### config.mk
export PLATFORM = ihp-sg13g2
export DESIGN_NAME = cnn_3d_result_streamer
export DESIGN_NICKNAME = d
export VERILOG_FILES = /design/src/rtl/cnn_3d_result_streamer.sv
export SDC_FILE = /design/constraint.sdc
export NUM_CORES = 1
export LEC_CHECK = 0
export BUFFER_PORTS_ARGS = -buffer_cell sg13g2_buf_4
export CAP_MARGIN = 15
export CELL_PAD_IN_SITES_DETAIL_PLACEMENT = 0
export CELL_PAD_IN_SITES_GLOBAL_PLACEMENT = 1
export CORE_UTILIZATION = 39
export DETAILED_ROUTE_END_ITERATION = 10
export GPL_ROUTABILITY_DRIVEN = 1
export PLACE_DENSITY = 0.84
export SKIP_LAST_GASP = 1
export SLEW_MARGIN = 0
export SYNTH_ARGS = -nofsm -noshare
export SYNTH_HDL_FRONTEND = slang
export SYNTH_SLANG_ARGS = --single-unit
### constraint.sdc
create_clock -name clk -period 1.15 [get_ports clk]
set_clock_uncertainty 0.15 [all_clocks]
set_input_delay 0 -clock clk [delete_from_list [all_inputs] [get_ports clk]]
set_output_delay 0 -clock clk [all_outputs]
set_load 0.01 [all_outputs]
### src/rtl/cnn_3d_result_streamer.sv
// Drains the 3D-convolution result buffer after each conv_done edge and streams
// scaled, rectified, saturated 8-bit features with valid/ready and map/frame markers.
module cnn_3d_result_streamer #(
  parameter int unsigned IMG_SIZE    = 6,
  parameter int unsigned FILT_SIZE   = 3,
  parameter int unsigned NUM_FILTERS = 3,
  parameter int unsigned SHIFT       = 0,
  parameter int unsigned RELU_EN     = 1
) (
  input  logic               clk,
  input  logic               reset_n,
  input  logic               conv_done,
  output logic               rd_en,
  output logic [15:0]        rd_addr,
  input  logic signed [15:0] rd_data,
  output logic signed [7:0]  out_data,
  output logic               out_valid,
  input  logic               out_ready,
  output logic [1:0]         out_filter,
  output logic               out_last_map,
  output logic               out_last,
  output logic               busy,
  output logic               frame_done
);

  localparam int unsigned RS     = IMG_SIZE - FILT_SIZE + 1;
  localparam int unsigned VOL    = RS * RS * RS;
  localparam int unsigned TOTAL  = VOL * NUM_FILTERS;
  localparam int unsigned ELEM_W = (VOL > 1) ? $clog2(VOL) : 1;

  typedef enum logic [2:0] {IDLE, FETCH, CAPTURE, SEND, DONE} state_t;

  state_t              state;
  logic                done_q;
  logic [15:0]         idx;
  logic [ELEM_W-1:0]   elem;
  logic [1:0]          filt;

  logic signed [15:0]  shifted;
  logic signed [15:0]  rectified;
  logic signed [7:0]   sat_data;
  logic                elem_last;

  always_comb begin
    shifted   = rd_data >>> SHIFT;
    rectified = shifted;
    if ((RELU_EN != 0) && (shifted < 16'sd0)) rectified = '0;
    if (rectified > 16'sd127)       sat_data = 8'sd127;
    else if (rectified < -16'sd128) sat_data = -8'sd128;
    else                            sat_data = rectified[7:0];
  end

  assign elem_last = (elem == ELEM_W'(VOL - 1));

  always_ff @(posedge clk or negedge reset_n) begin
    if (!reset_n) begin
      state        <= IDLE;
      done_q       <= 1'b0;
      idx          <= '0;
      elem         <= '0;
      filt         <= '0;
      rd_en        <= 1'b0;
      rd_addr      <= '0;
      out_data     <= '0;
      out_valid    <= 1'b0;
      out_filter   <= '0;
      out_last_map <= 1'b0;
      out_last     <= 1'b0;
      busy         <= 1'b0;
      frame_done   <= 1'b0;
    end else begin
      done_q <= conv_done;
      case (state)
        IDLE: begin
          if (conv_done && !done_q) begin
            idx     <= '0;
            elem    <= '0;
            filt    <= '0;
            rd_en   <= 1'b1;
            rd_addr <= '0;
            busy    <= 1'b1;
            state   <= FETCH;
          end
        end
        FETCH: begin
          rd_en <= 1'b0;
          state <= CAPTURE;
        end
        CAPTURE: begin
          out_data     <= sat_data;
          out_filter   <= filt;
          out_last_map <= elem_last;
          out_last     <= elem_last && (filt == 2'(NUM_FILTERS - 1));
          out_valid    <= 1'b1;
          state        <= SEND;
        end
        SEND: begin
          if (out_ready) begin
            out_valid <= 1'b0;
            if (idx == 16'(TOTAL - 1)) begin
              frame_done <= 1'b1;
              state      <= DONE;
            end else begin
              // elem/filt track idx so map position needs no divider
              idx     <= idx + 16'd1;
              rd_addr <= idx + 16'd1;
              rd_en   <= 1'b1;
              if (elem_last) begin
                elem <= '0;
                filt <= filt + 2'd1;
              end else begin
                elem <= elem + ELEM_W'(1);
              end
              state <= FETCH;
            end
          end
        end
        DONE: begin
          frame_done <= 1'b0;
          busy       <= 1'b0;
          state      <= IDLE;
        end
        default: state <= IDLE;
      endcase
    end
  end

endmodule

# After elaboration in Yosys (flattened, before gate mapping)
# Index checks and enable logic that the tools add are counted.
[op_classes] addsub=3 n_lt_le_gt_ge=3 eq_ne=12 muxes=31 reduce_logical=16
[op_table] op="$mux 16" n=4
[op_table] op="$pmux 16 s2" n=1
[op_table] op="$mux 6" n=4
[op_table] op="$add 16x1->16 const B" n=1
[op_table] op="$eq 16x8->1 const B" n=1
[op_table] op="$gt 16x8->1 const B" n=1
[op_table] op="$lt 16x1->1 const B" n=1
[op_table] op="$lt 16x8->1 const B" n=1
[op_table] op="$mux 8" n=2
[op_table] op="$pmux 3 s4" n=1
[op_table] op="$pmux 6 s2" n=1
[op_table] op="$ne 2x2->1 const B" n=5
[op_table] op="$mux 3" n=3
[op_table] op="$mux 2" n=4
[op_table] op="$reduce_and 4->1" n=2
[op_table] op="$reduce_bool 2->1" n=4
[op_table] op="$add 6x1->6 const B" n=1
[op_table] op="$eq 3x2->1 const B" n=2
[op_table] op="$eq 6x6->1 const B" n=1
[op_table] op="$mux 1" n=6
[op_table] op="$pmux 1 s2" n=3
[op_table] op="$reduce_and 2->1" n=3
[op_table] op="$reduce_and 5->1" n=1
[op_table] op="$pmux 2 s2" n=1
[op_table] op="other kinds (10)" n=11
[word_totals] ff_bits=44 output_inout_bits=32 elab_cells=78

# Depth between registers and ports, before layout
[depth] ltp_word=5 depth_mapped=7 depth_no_buf=5

# Least setup slack after synthesis
# No wires, ideal clock.
[synth_path] path_kind="reg2reg" from="register idx[0]" to="register idx[15]" setup_time_ns=0.127 arrival_time_ns=1.034 required_ns=0.873 setup_slack_ns=-0.161 path_stages_with_launch=6 n_path_buf=0 period_less_slack_ns=1.311 path_cell_list="dfrbpq_1 -> nand3_1 -> nor4_2 -> nand3_1 -> nand2b_1 -> o21ai_1"
[synth_via] elab_chain_len=4 word_cells_on_any_way=7 cone_classes="1 x add/sub; 2 x eq/ne; 3 x mux; 1 x reduce/logical"
[synth_rtl] element="from (decl)" line="35" text="logic [15:0] idx;"
[synth_rtl] element="from (signal assigned)" line="105" text="idx <= idx + 16'd1;"
[synth_rtl] element="$add 16x1->16" line="105"
[synth_rtl] element="$mux 16" line="100" text="if (idx == 16'(TOTAL - 1)) begin"
[synth_rtl] element="$mux 16" line="98" text="if (out_ready) begin"
[synth_rtl] element="$pmux 16 s2" line="73" text="case (state)"
# Several ways; a longest one is shown, not always the timed one. The select of a mux whose other input is x is not followed.
# A chain may end at the register's enable or synchronous reset.

# Worst setup path in the final report
[layout_path] from="register idx[13]" to="register idx[2]"
[layout_via] elab_chain_len=3
[layout_rtl] element="$eq 16x8->1" line="100"
[layout_rtl] element="$ne 2x2->1 (no source line)"
[layout_rtl] element="$reduce_and 4->1 (no source line)"
# No other way between the ends.

==> run_results.csv <==
group,metric,value,unit
final_layout,antenna_cells,0,
timing,finalSetupViolCount,28,
floorplanning,taps,0,
timing,fin_ws,-0.1305,ns
placement,post-place-ws,-0.1084,ns
timing,drv_slew,0,
grt,grt_pass1_vias,2503,
synth,synth_xor_area_share,0,%
floorplanning,die_x,137.2,um
timing,rsz0062_at_grt,"yes",
power,p_int,0.003948,W
timing,min_period_over_period,111.4,%
final_layout,nets,447,
placement,post_dp_cell_area,5434,um^2
synth,yosys.area_share.simple,25.51,%
setup_path,critical_path_required,1.12,ns
detailed_routing,vias,2499,
power,p_leak,282.2,nW
detailed_routing,drt-total-wl,10280,um
hold_path,hold_class,"in -> reg",
setup_path,critPathArrivalTime,1.25,ns
setup_path,path_cells,"nor4_2, nand4_1, buf_4, buf_1, nor2_2, buf_1, nor4_1, a21o_1",
grt,grtUsageTotal,7.354,%
clock_tree,max-clock-path-buffers,2,
setup_path,slowest_delay,0.20,ns
final_layout,fin_area,6332,um^2
power,power_density,863.3,nW/um^2
power,p_comb_share,38.7,%
floorplanning,rows,26,
setup_path,rrSetupSlack,-0.13,ns
setup_path,r2r_end,"idx[2]",
grt,grt_max_degree,9,
setup_path,r2r-start,"idx[13]",
synth,syn_inst,252,
detailed_routing,drt-pass1-iter-count,4,
setup_path,cp_max_fo,5,
detailed_routing,drtAntennaViolNets,0,
synth,netlist_area,4075,um^2
timing,tightest_slew,0.2240,ns
timing,max_freq,780.9,MHz
synth,synth_compound_area_share,18.34,%
synth,syn_avg_cell_area,16.17,um^2
detailed_routing,wl_per_cell,23.85,um
timing,maxSlewHeadroom,91.06,%
synth,synthesis.nets,272,
detailed_routing,drt_iter0_markers,164,
synth,netlist-cell-type-count,27,
clock_tree,htreeDepth,3,
power,seq_power_share,49.1,%
clock_tree,cts.sinks,43,
floorplanning,die_height,137.2,um
setup_path,cpMaxStageDelayCell,"dfrbpq_2",
setup_path,endpoint,"idx[2]",
floorplanning,initial_core_util,40.75,%
setup_path,crit_path_start,"idx[13]",
final_layout,drive_above_1_share,33.18,%
clock_tree,numCtsBuffers,9,
setup_path,critPathLaunchType,"flop",
setup_path,criticalPathCategory,"reg -> reg",
floorplanning,ios,52,
grt,overflow,0,
grt,grt_pass1_wl,15830,um
clock_tree,cts.root.buffer_cell,"buf_4",
grt,antenna_found_initial,0,
power,switchingPower,0.001518,W
synth,ys_ff_latch,43,
clock_tree,clk_pin_slew,0.05,ns
setup_path,cp_common_cell,"buf_1",
final_layout,layout-area-overhead-vs-synth,55.39,%
timing,final_hold_viol_count,0,
hold_path,hp-start,"conv_done",
status,status,"finished with violations",
setup_path,reg2regPathDepth,8,
synth,yosysWarnings,1,
power,peakVddDrop,7660,uV
floorplanning,die-area,18830,um^2
detailed_routing,vias_per_cell,5.798,
power,netSwitchingFraction,27.77,%
status,violations,"negative setup slack",
setup_path,endpoint_kind,"flop",
timing,fin_crit,1.281,ns
placement,port_buffers,50,
placement,hpwl,7182,um
clock_tree,cts_tree,"done",
floorplanning,fp.coreArea,10000,um^2
power,clockPowerShare,12.2,%
timing,drv_fanout,0,
job,maxCapViolations,0,
synth,ys_seq_area_share,51.69,%
synth,synth_comb_area_leader,"simple AND/OR/NAND/NOR gates",
placement,gp_congestion,0.5522,
synth,synth_mux_area_share,0.8905,%
clock_tree,clock_latency,0.23,ns
detailed_routing,drc,0,
timing,fin_setup_tns,-1.714,ns
-- registers in the layout, indices dropped and copies added, names as in the netlist --
name	flops
filt	2
out_last_map	1
out_data	7
state	3
rd_en	1
frame_done	1
out_last	1
out_valid	1
busy	1
idx	16
elem	6
out_filter	2
done_q	1
-- synth_stat cells, drive strengths merged --
| library cell | count | area [um^2] |
|---|---|---|
| inv | 11 | 59.88 |
| and2 | 5 | 45.36 |
| a221oi | 1 | 14.52 |
| nor3 | 13 | 117.9 |
| a22oi | 3 | 32.55 |
| nand3 | 15 | 136.1 |
| and4 | 4 | 58.06 |
| mux2 | 2 | 36.29 |
| buf | 10 | 78.02 |
| a21o | 15 | 190.5 |
| and3 | 3 | 38.10 |
| nor2b | 4 | 36.29 |
| nor4 | 11 | 152.4 |
| nor2 | 22 | 163.3 |
| o21ai | 38 | 344.7 |
| dfrbpq | 43 | 2107 |
| nand3b | 3 | 38.10 |
| tielo | 1 | 7.258 |
| a21oi | 17 | 165.1 |
| nand2 | 23 | 170.6 |
| nand2b | 2 | 18.14 |
| nand4 | 6 | 65.32 |
-- cell families after synthesis --
kind of cell,after synthesis
other,1
buffers and inverters,21
multiplexers,2
AND/OR/NAND/NOR,111
flip-flops,43
AO/OA/AOI/OAI,74
-- cell usage in the layout, fill, tap and decap left out, types with 7 or more instances in the layout --
cell type and count:
a21o_1 14, a21oi_1 11, buf_1 77, buf_2 18, buf_4 66, buf_8 12, dfrbpq_1 31, dfrbpq_2 12
dlygate4sd3_1 11, inv_1 16, nand2_1 17, nand3_1 15, nor2_1 16, nor3_2 7, o21ai_1 38
-- metrics by stage --
| step | instances | power, W | utilization [%] | hold WS [ns] |
|---|---|---|---|---|
| finish | 431 | 0.005467 | 63.32 | 0.08467 |
| global route | 431 | 0.005769 | 63.32 | 0.06386 |
| CTS | 416 | 0.005279 | 60.60 | 0.07405 |
| detailed placement | 370 | 0.004349 | 54.34 | -0.05526 |
| global placement | 370 | 0.004304 | 54.34 | -0.05507 |
| floorplan | 252 | 0.003499 | - | -0.1178 |
-- metal layers --
metal	wire [um]	share of wire, %	GRT usage [%]	vias up
Metal1	-	-	-	1295
Metal2	5430	53	19.15	1145
Metal3	4522	44	11.26	59
Metal4	329	3.2	0	0
Metal5	0	0	0	-
-- worst max-delay path: cells and delay by family, from the launching register on --
family	cells	cell delay, ns
AO/OA/AOI/OAI	1	0.11
buffers and inverters	3	0.29
flip-flops	1	0.20
AND/OR/NAND/NOR	4	0.41
-- timing repair --
action                     CTS  global route
hold buffers                11             0
pin swaps                   18            23
hold endpoints to repair    38             0
setup buffers               20            20
setup endpoints to repair   34            40
gates resized for setup     22            29
-- how the worst min path moves through the flow --
stage               cells past startpoint  slack, ns     end
finish                                  2       0.08  done_q
detailed placement                      1      -0.06  done_q
floorplan                               0      -0.12  done_q
global route                            2       0.06  done_q
global placement                        1      -0.06  done_q
CTS                                     2       0.07  done_q
-- power by group through the flow --
stage                     Clock [W]  Combinational [W]  Sequential [W]
after floorplan                   0           0.000754         0.00275
after global placement            0            0.00160         0.00270
after global routing       0.000751            0.00230         0.00272
after CTS                  0.000690            0.00190         0.00269
final                      0.000667            0.00211         0.00269
after detailed placement          0            0.00164         0.00271
-- area by class of cell --
class / instances / area [um^2]
flip-flops and latches: 43 / 2128
inverters: 11 / 59.88
tie cells: 1 / 7.258
clock buffers: 10 / 137.9
clock inverters: 5 / 27.22
fillers: 506 / 3669
multi-input cells: 187 / 1967
repair buffers: 174 / 2005
Power figures use the tool's default switching activity.
